<file path="src/rtl/ssd_scan_mux.sv">
// Two-digit 7-segment scan multiplexer with dead-time blanking and per-frame pattern latch.
// Optional build macro SSD_LEADING_ZERO_BLANK_EN suppresses a left digit showing hex 0.
module ssd_scan_mux #(
  parameter int REFRESH_DIV    = 50000,
  parameter int BLANK_CYCLES   = 500,
  parameter bit SEG_ACTIVE_LOW = 1'b1,
  parameter bit AN_ACTIVE_LOW  = 1'b1
) (
  input  logic       clk,
  input  logic       rst,
  input  logic       en,
  input  logic [6:0] display,
  input  logic [6:0] display_1,
  output logic [6:0] seg_out,
  output logic [1:0] an_out,
  output logic       frame_tick
);

  typedef enum logic [1:0] {S_D0, S_B0, S_D1, S_B1} state_e;

  localparam int MAX_DUR = (REFRESH_DIV > BLANK_CYCLES) ? REFRESH_DIV : BLANK_CYCLES;
  localparam int CNT_W   = (MAX_DUR > 1) ? $clog2(MAX_DUR) : 1;
  localparam bit HAS_BLANK = (BLANK_CYCLES > 0);
  localparam logic [CNT_W-1:0] REF_LAST = CNT_W'(REFRESH_DIV - 1);
  localparam logic [CNT_W-1:0] BLK_LAST = CNT_W'(HAS_BLANK ? BLANK_CYCLES - 1 : 0);
  localparam logic [6:0] SEG_OFF = {7{SEG_ACTIVE_LOW}};
  localparam logic [1:0] AN_OFF  = {2{AN_ACTIVE_LOW}};

  state_e           state_q, state_d;
  logic [CNT_W-1:0] cnt_q, cnt_d;
  logic [6:0]       shadow0_q, shadow0_d;
  logic [6:0]       shadow1_q, shadow1_d;
  logic [6:0]       seg_q, seg_d;
  logic [1:0]       an_q, an_d;
  logic             tick_q, tick_d;
  logic             latch;
  logic [6:0]       seg_lg;
  logic [1:0]       an_lg;

  always_ff @(posedge clk or negedge rst) begin
    if (!rst) begin
      state_q   <= S_D0;
      cnt_q     <= '0;
      shadow0_q <= 7'h00;
      shadow1_q <= 7'h00;
      seg_q     <= SEG_OFF;
      an_q      <= AN_OFF;
      tick_q    <= 1'b0;
    end else begin
      state_q   <= state_d;
      cnt_q     <= cnt_d;
      shadow0_q <= shadow0_d;
      shadow1_q <= shadow1_d;
      seg_q     <= seg_d;
      an_q      <= an_d;
      tick_q    <= tick_d;
    end
  end

  always_comb begin
    state_d = state_q;
    cnt_d   = cnt_q + 1'b1;
    tick_d  = 1'b0;
    seg_lg  = 7'h00;
    an_lg   = 2'b00;

    // Both patterns are captured together at frame start so the frame cannot tear.
    latch     = en && (state_q == S_D0) && (cnt_q == '0);
    shadow0_d = latch ? display   : shadow0_q;
    shadow1_d = latch ? display_1 : shadow1_q;

    case (state_q)
      S_D0: begin
        seg_lg = shadow0_d;
        an_lg  = 2'b01;
        if (cnt_q == REF_LAST) begin
          state_d = HAS_BLANK ? S_B0 : S_D1;
          cnt_d   = '0;
        end
      end
      S_B0: begin
        if (cnt_q == BLK_LAST) begin
          state_d = S_D1;
          cnt_d   = '0;
        end
      end
      S_D1: begin
        seg_lg = shadow1_q;
        an_lg  = 2'b10;
`ifdef SSD_LEADING_ZERO_BLANK_EN
        if (shadow1_q == 7'b0111111) begin
          seg_lg = 7'h00;
          an_lg  = 2'b00;
        end
`endif
        if (cnt_q == REF_LAST) begin
          state_d = HAS_BLANK ? S_B1 : S_D0;
          tick_d  = !HAS_BLANK;
          cnt_d   = '0;
        end
      end
      S_B1: begin
        if (cnt_q == BLK_LAST) begin
          state_d = S_D0;
          tick_d  = 1'b1;
          cnt_d   = '0;
        end
      end
      default: begin
        state_d = S_D0;
        cnt_d   = '0;
      end
    endcase

    // Disable aborts the frame: dark outputs, no tick, restart from a fresh latch.
    if (!en) begin
      state_d = S_D0;
      cnt_d   = '0;
      tick_d  = 1'b0;
      seg_lg  = 7'h00;
      an_lg   = 2'b00;
    end

    seg_d = SEG_ACTIVE_LOW ? ~seg_lg : seg_lg;
    an_d  = AN_ACTIVE_LOW  ? ~an_lg  : an_lg;
  end

  assign seg_out    = seg_q;
  assign an_out     = an_q;
  assign frame_tick = tick_q;

endmodule

</file>
<file path="config.mk">
export PLATFORM = ihp-sg13g2
export DESIGN_NAME = ssd_scan_mux
export DESIGN_NICKNAME = d
export VERILOG_FILES = /design/src/rtl/ssd_scan_mux.sv
export SDC_FILE = /design/constraint.sdc
export NUM_CORES = 1
export LEC_CHECK = 0
export ABC_AREA = 1
export BUFFER_PORTS_ARGS = -buffer_cell sg13g2_buf_2
export CORE_MARGIN = 20
export CORE_UTILIZATION = 58
export CTS_BUF_LIST = sg13g2_buf_4
export DETAILED_ROUTE_END_ITERATION = 16
export PLACE_DENSITY = 0.84
export SLEW_MARGIN = 25
export SYNTH_ARGS = -nofsm -noshare
export SYNTH_HDL_FRONTEND = slang
export SYNTH_SLANG_ARGS = --single-unit
</file>
<file path="constraint.sdc">
create_clock -name clk -period 1.4 [get_ports clk]
set_input_delay 0.07 -clock clk [delete_from_list [all_inputs] [get_ports clk]]
set_output_delay 0.07 -clock clk [all_outputs]
set_load 0.005 [all_outputs]
</file>
; Word-level counts from Yosys, hierarchy flattened
; Cells that the tools add are included.
[totals]
regBits = 42
in_bits = 17
out_inout_bits = 10
word_cells = 44
[op_classes]
n_addsub = 1
eq_ne = 9
muxes = 18
bitwise = 2
n_reduce_logical = 7
[op_table]
columns = cell, n
row1 = $mux 16, 3
row2 = $pmux 16 s2, 1
row3 = $add 16x1->16 const B, 1
row4 = $eq 16x16->1 const B, 1
row5 = $eq 16x9->1 const B, 1
row6 = $logic_not 16->1, 1
row7 = $mux 7, 2
row8 = $pmux 7 s2, 1
row9 = $mux 2, 6
row10 = $ne 3x3->1 const B, 3
row11 = $pmux 2 s4, 1
row12 = $not 7->7, 1
row13 = $eq 2x2->1 const B, 2
row14 = $pmux 2 s2, 1
row15 = $reduce_and 4->1, 1
row16 = $reduce_or 2->1, 2
row17 = $mux 1, 3
row18 = $ne 3x2->1 const B, 1
row19 = $eq 2x1->1 const B, 1
row20 = $logic_and 1x1->1, 2
row21 = $logic_not 2->1, 1
row22 = $not 2->2, 1

; Logic depth before layout (Yosys ltp)
; Gate-level depths: netlist of the first run.
[logic_depth]
ltp_word = 7
ltp_mapped = 10
depth_no_buf = 9

; Worst setup path before layout of the first run
; OpenSTA, ideal clock, no wires.
[synth_timing]
path_kind = register to register
from = register cnt_q[0]
to = register cnt_q[15]
setup_time_ns = 0.119
arrival_time_ns = 1.131
required_ns = 1.281
setup_slack_ns = 0.150
path_stages_with_launch = 10
n_path_buf = 0
synth_period_minus_slack_ns = 1.250
cell_sequence = dfrbpq_1 > nand2_2 > nor3_2 > nand3_1 > nor3_2 > nand3_1 > nor3_2 > nand2_2 > nand2_2 > nor2b_2
[synth_between]
elab_chain_cells = 4
word_cells_on_any_way = 7
cone_classes = add/sub: 1 / eq/ne: 2 / mux: 4
[synth_rtl]
columns = element, line_no
row1 = start: declaration, 30  ; logic [CNT_W-1:0] cnt_q, cnt_d;
row2 = start signal: assignment, 51  ; cnt_q <= cnt_d;
row3 = $add 16x1->16 (tied with other cells), 62  ; cnt_d = cnt_q + 1'b1;
row4 = $mux 16 (on tied branches), --
row5 = $pmux 16 s2 *, 72  ; case (state_q)
row6 = $mux 16 *, 116  ; if (!en) begin
row7 = via cnt_d[15], 30
; The timed path passes the listed nets; every way through them passes the cells marked *.
; A chain may end at the register's enable or synchronous reset.

; Final worst setup path of the first run
[layout_timing]
from = register cnt_q[3]
to = register cnt_q[15]
; Same word-level chain as after synthesis.

==> impl_results.md, run 1 <==
* Initial Util at 61.7%
* Largest stage delay on the critical path at 210 ps
* Fill cell count at 237
* Clk buf depth at 2
* Clock latency on the worst-skew pair at 230 ps
* Hold WC Path Type: in -> reg
* GP Congestion at 0.510
* Slew Limit Fails at 0
* Final WL at 5800 um
* CP delay by family, top: simple AND/OR/NAND/NOR gates
* Worst Path Buf+Inv at 1
* First-pass GRT wire length at 9250 um
* PD cells at 655 nW/um2
* Crit path top cell by count: nor3_2
* #FFs+latches synth at 42
* Crit-path max FO at 4
* Final Core Density at 71.6%
* Synth-to-Final Area Change at 16.0%
* Synth Area per Inst at 18.2 um2
* Worst VDD drop at 3.96 mV
* Final Hold Vio Count at 0
* RR Startpoint: cnt_q[3]
* Die span in x at 116 um
* Number of DRC markers in iteration 0 at 82
* Cells along the critical path: inv_1, nor3_2, nand3_1, nor3_2, nand3_1, nor3_2, nand2_2, nand2_2, nor2b_2
* DRT Pass-1 Iters at 4
* CTS Buf Count at 9
* Total number of vias at 1410
* Antenna violations before repair at 0
* Average routed wire per standard cell at 24.1 um
* Fin crit share at 95.5%
* Ant diodes at 0
* Clk sinks at 42
* Layout cell share with drive strength beyond 1 at 21.6%
* Cts hold-fix bufs at 0
* Residual DRC at 0
* Port bufs at 26
* Layout net count at 254
* Maximum clock frequency at 0.748 GHz
* Worst setup EP type: flop
* Wire length on Metal2 at 3380 um
* Synthesized Nets at 201
* Die area at 13400 um2
* Core area at 5410 um2
* CTS tree: done
* Setup Skew at 7.93 ps
* Clock transition at path regs at 50 ps
* Post-DRT Antenna Nets at 0
* Gr usage total at 6.30%
* Req. time, crit path at 1510 ps
* CP Launch Type: flop
* Final HPWL DP at 4360 um
* Yosys cell types at 22
* Metal4 Routed Length at 222 um
* WL Metal3 at 2210 um
* Max Cap Viol at 0
* Grt total ovfl at 0
* CP startpoint: cnt_q[3]
* Crit path DAT at 1440 ps
* Tapcell count at 0
* Seq/Total Area, Yosys at 61.6%
* H-tree Lvls at 3
* Root Driver: buf_4
* Worst hold start: en
* Largest net degree at the start of global routing at 9
* DIE HEIGHT at 116 um
* Syn. warnings at 1
* Pins over their fanout limit at 0
* Max-slew headroom at 90.5%
* Result of the run: completed
* CP Class: reg -> reg
* Number of global-route vias before repair at 1430
* Slowest CP cell: dfrbpq_1
* Vias per cell at 5.85
* Post-synth design cell area at 3340 um2
* Worst Tran Pin Value at 237 ps
* Rows at 19
* TNS Setup at 0 ps
* I/O pins at 27
* Leak at 120 nW
* Synth Instances at 184
* Final setup viols at 0
* Minimum clock period at 1340 ps
## stage by stage
| step | worst slack [ps] | hold WS [ps] | cells | area [um2] | power [mW] |
|---|---|---|---|---|---|
| global route | -1.91 | 6.35 | 241 | 3880 | 2.62 |
| finish | 63.2 | 26.2 | 241 | 3880 | 2.54 |
| detailed placement | 60.8 | 257 | 219 | 3640 | 2.03 |
| global placement | 152 | 254 | 219 | 3640 | 2.01 |
| CTS | 46.8 | 15.9 | 234 | 3800 | 2.54 |
| floorplan | 150 | 166 | 184 | 3340 | 1.93 |
## kinds of logic (layout without fill, tap and decap cells)
kind of cell / after synthesis / count (layout) / share of synthesized area, %
muxes: 14 / 14 / 7.60
and+or+nand+nor: 75 / 75 / 20.2
DFF: 42 / 42 / 61.6
xor gates and xnor gates: 1 / 1 / 0.434
AOI/OAI and AO/OA: 11 / 11 / 2.99
buffers and inverters: 41 / 98 / 7.22
## layout make-up
type / instances / area (um2) / area share, %
Sequential cell: 42 / 2060 / 53.1
Multi-Input combinational cell: 101 / 1060 / 27.3
Timing Repair Buffer: 45 / 385 / 9.93
Inverter: 38 / 210 / 5.43
Clock buffer: 9 / 131 / 3.37
Clock inverter: 6 / 32.7 / 0.843
## cell usage in the layout (no fill, tap or decap), drive strengths merged
cell type / instances
buf: 54
inv: 44
dfrbpq: 42
nor2: 21
nor3: 17
nand2: 15
mux2: 14
nand3: 9
o21ai: 9
nor4: 4
nand4: 3
nor2b: 3
and2: 2
a21oi: 2
xnor2: 1
and3: 1
## flip-flops by register name, indices dropped and copies added (netlist names)
name / cells
cnt_q: 16
seg_out: 7
shadow0_q: 7
shadow1_q: 7
an_out: 2
state_q: 2
frame_tick: 1
## per-layer routing
layer / global-route usage [%] / up-vias / share of wire, %
Metal2: 17.4 / 645 / 58
Metal3: 8.55 / 30 / 38
Metal5: 0 / - / 0
Metal1: - / 735 / -
Metal4: 0.490 / 0 / 3.8
## repair_timing
action	4_1_cts	5_1_grt
endpoints found under the hold margin	0	0
gates resized for setup	0	7
setup buffers	0	7
endpoints found under the setup margin	0	13
## path summary, 6_finish.rpt
kind / slack, ps / cells past startpoint / end
max: 60 / 9 / cnt_q[15]
min: 30 / 2 / frame_tick
max reg2reg: 60 / 9 / cnt_q[15]
min reg2reg: 280 / 1 / cnt_q[0]
max in group asynchronous: 890 / 3 / an_out[0]
min in group asynchronous: 90 / 1 / cnt_q[14]
## where the power goes
| group | switching, mW | internal, mW | total [mW] |
|---|---|---|---|
| Sequential | 0.0363 | 1.78 | 1.81 |
| Combinational | 0.0989 | 0.105 | 0.204 |
| Clock | 0.273 | 0.249 | 0.522 |
## synthesized netlist by cell type
cell      count  area share [%]
buf_1         1            0.22
nand2_2       3            0.98
nand3_1       9             2.4
buf_4         1            0.43
and2_1        2            0.54
inv_1        36             5.9
nor3_2        4             2.0
nor2b_1       2            0.54
dfrbpq_1     42              62
buf_2         1            0.27
o21ai_1       9             2.4
mux2_1       14             7.6
inv_2         2            0.43
nor2_1       21             4.6
nand4_1       3            0.98
nor4_1        4             1.3
nor3_1       13             3.5
a21oi_1       2            0.54
nor2b_2       1            0.38
and3_1        1            0.38
nand2_1      12             2.6
xnor2_1       1            0.43
No activity file was read; power rests on OpenSTA's default activity.
==> run 2, diff against run 1 <==
Settings changed: CORE_UTILIZATION 58 to 52, PLACE_DENSITY 0.84 to 0.83.
Clock period 1.4 ns to 1.2 ns, I/O delays scaled along.
==> impl_results.md, run 2 (same netlist as run 1, synthesis figures left out) <==
* Synth-to-Final Area Change at 26.1%
* PnR worst setup slack at -66.7 ps (-130 ps)
* Number of global-route vias before repair at 1476 (+3.2%)
* Worst VDD drop at 8.11 mV (+100%)
* Minimum clock period at 1270 ps (-70.1 ps)
* Tapcell count at 0 (unchanged)
* Hold WC Path Type: in -> reg
* First-pass GRT wire length at 9140 um (-1.2%)
* Clock share of power at 20.1% (-0.5 points)
* Largest net degree at the start of global routing at 9 (unchanged)
* Setup Skew at 7.17 ps (-0.767 ps)
* Clock transition at path regs at 50 ps (about the same)
* FF-to-FF End: state_q[1]
* Residual DRC at 0 (unchanged)
* Register area at 2070 um2 (+0.62%)
* CP Class: reg -> reg
* Core area at 6020 um2 (+11%)
* Vias per cell at 5.57 (-4.9%)
* Final Cell Area at 4210 um2 (+8.8%)
* Layout cell share with drive strength beyond 1 at 26.6% (+5.1 points)
* Layout net count at 287 (+13%)
* DRT Pass-1 Iters at 4 (unchanged)
* GP Congestion at 0.464 (-9.1%)
* Failing checks: negative setup slack
* Slew Limit Fails at 0 (unchanged)
* Max reg flops at 16 (unchanged)
* Reg2reg path depth at 9 (unchanged)
* Commonest non-fill, non-tap cell in the layout: buf_1
* Antenna violations before repair at 0 (unchanged)
* Area of the multi-input gates at 1100 um2 (+3.8%)
* Die span in x at 120 um (+3.7%)
* Fill cell count at 274 (+16%)
* DIE HEIGHT at 120 um (+3.7%)
* CTS tree: done
* Placed inst area at 3750 um2 (+3.2%)
* Gr usage total at 5.85% (-0.45 points)
* Max-slew headroom at 90.6% (about the same)
* Average routed wire per standard cell at 22.6 um (-6.0%)
* Combinational share of power at 9.3% (+1.2 points)
* Unrepaired setup endpoints after global routing: true
* Worst Tran Pin Value at 237 ps (-0.461 ps)
* Clock latency on the worst-skew pair at 220 ps (about the same)
* Max Cap Viol at 0 (unchanged)
* Port bufs at 26 (unchanged)
* CTS Buf Count at 9 (unchanged)
* Biggest register: cnt_q
* Internal power at 2.51 mW (+18%)
* Post-DRT Antenna Nets at 0 (unchanged)
* Hold path endpoint: shadow1_q[4]
* Worst reg-to-reg setup slack at -70 ps (-130 ps)
* Final WL at 6200 um (+6.9%)
* Final Core Density at 70.0% (-1.6 points)
* Switch share at 16.0% (-0.055 points)
* Final Hold Vio Count at 0 (unchanged)
* Grt total ovfl at 0 (unchanged)
* Crit-path max FO at 4 (unchanged)
* Total number of vias at 1525 (+8.2%)
* H-tree Lvls at 3 (unchanged)
* Root Driver: buf_4
* Leak at 139 nW (+17%)
* CP Launch Type: flop
* Maximum clock frequency at 0.789 GHz (+5.5%)
* Overall Power at 3.00 mW (+18%)
* Rows at 20 (+1)
* Initial Util at 55.5% (-6.3 points)
* Worst setup EP type: flop
* Pins over their fanout limit at 0 (unchanged)
* Result of the run: complete, but fails checks
* Clk sinks at 42 (unchanged)
* Number of DRC markers in iteration 0 at 70 (-15%)
* RR Startpoint: cnt_q[10]
* Final HPWL DP at 4270 um (-2.3%)
* Hold path depth at 2 (unchanged)
* Crit path DAT at 1360 ps (-80 ps)
* Final setup viols at 11 (+11)
* Post-placement setup slack at -66.2 ps (-127 ps)
* Fin crit share at 106% (+10 points)
* PD cells at 711 nW/um2 (+8.5%)
* Worst hold start: display_1[4]
* Req. time, crit path at 1290 ps (-220 ps)
* Clk buf depth at 2 (unchanged)
* Commonest cells after routing, fill and taps aside: buf_1, inv_1, dfrbpq_1, buf_2, nor2_1
* I/O pins at 27 (unchanged)
* Ant diodes at 0 (unchanged)
* Die area at 14400 um2 (+7.5%)
* Reg power frac at 70.6% (-0.8 points)
* Sw Pwr at 0.480 mW (+18%)
==> run 2: cell types whose count changed in the layout (fill, tap and decap cells not counted), sizes merged <==
cell         delta
buf            +32
dlygate4sd3     +1
==> run 2: what timing repair did <==
item | CTS | global route
pin swaps | 4 | 6
endpoints found under the hold margin | 0 | 1
resized for setup | 10 | 15
gates cloned | 0 | 0
hold buffers | 0 | 1
setup buffers | 16 | 15
setup endpoints to repair | 12 | 30
==> run 2: power by group through the flow <==
| stage | registers, mW | clock network, mW | logic [mW] |
|---|---|---|---|
| after floorplan | 2.12 | 0 | 0.135 |
| after global placement | 2.13 | 0 | 0.221 |
| after detailed placement | 2.14 | 0 | 0.231 |
| after CTS | 2.11 | 0.612 | 0.243 |
| after global routing | 2.12 | 0.673 | 0.302 |
| final | 2.11 | 0.601 | 0.280 |
==> run 2: per-stage QoR <==
step           cells  TNS, ps  hold slack, ps
3_3_place_gp     233        0             244
2_1_floorplan    184    -47.9             156
4_1_cts          263    -25.8            8.49
6_report         274     -291            28.8
3_5_place_dp     233     -223             249
5_1_grt          274    -1500           -2.23
==> run 2: how the worst max path moves through the flow <==
stage                from    endpoint  slack [ps]  cells after the start
2_1_floorplan    cnt_q[1]   cnt_q[15]         -40                      9
3_3_place_gp    cnt_q[10]  seg_out[2]           7                      8
3_5_place_dp   state_q[1]  seg_out[5]         -70                      8
4_1_cts         cnt_q[12]  seg_out[5]         -30                      8
5_1_grt          cnt_q[0]   cnt_q[14]        -170                      9
6_report        cnt_q[10]  state_q[1]         -70                      9
==> run 2: final cells by class <==
cell class	instances	share of cell area [%]
timing repair buffer	78	15.9
inverter	38	4.99
sequential	42	49.2
multi-input combinational	101	26.0
clock inverter	6	0.775
clock buffer	9	3.10
==> run 2: metal layers <==
metal / vias up / global-route usage [%] / part of all wire, % / wire length, um
Metal5: - / 0 / 0.19 / 12
Metal4: 2 / 0 / 3.2 / 199
Metal3: 45 / 7.81 / 36 / 2210
Metal2: 682 / 16.8 / 61 / 3780
Metal1: 796 / - / - / -
==> run 2: worst max-delay path, stage by stage (launching register included) <==
cell,delay [ps]
dfrbpq_2,190
nor2_2,70
nand3_1,130
buf_1,100
buf_1,60
nor4_1,110
nand3_1,190
nand2_2,90
nand4_1,130
o21ai_1,70
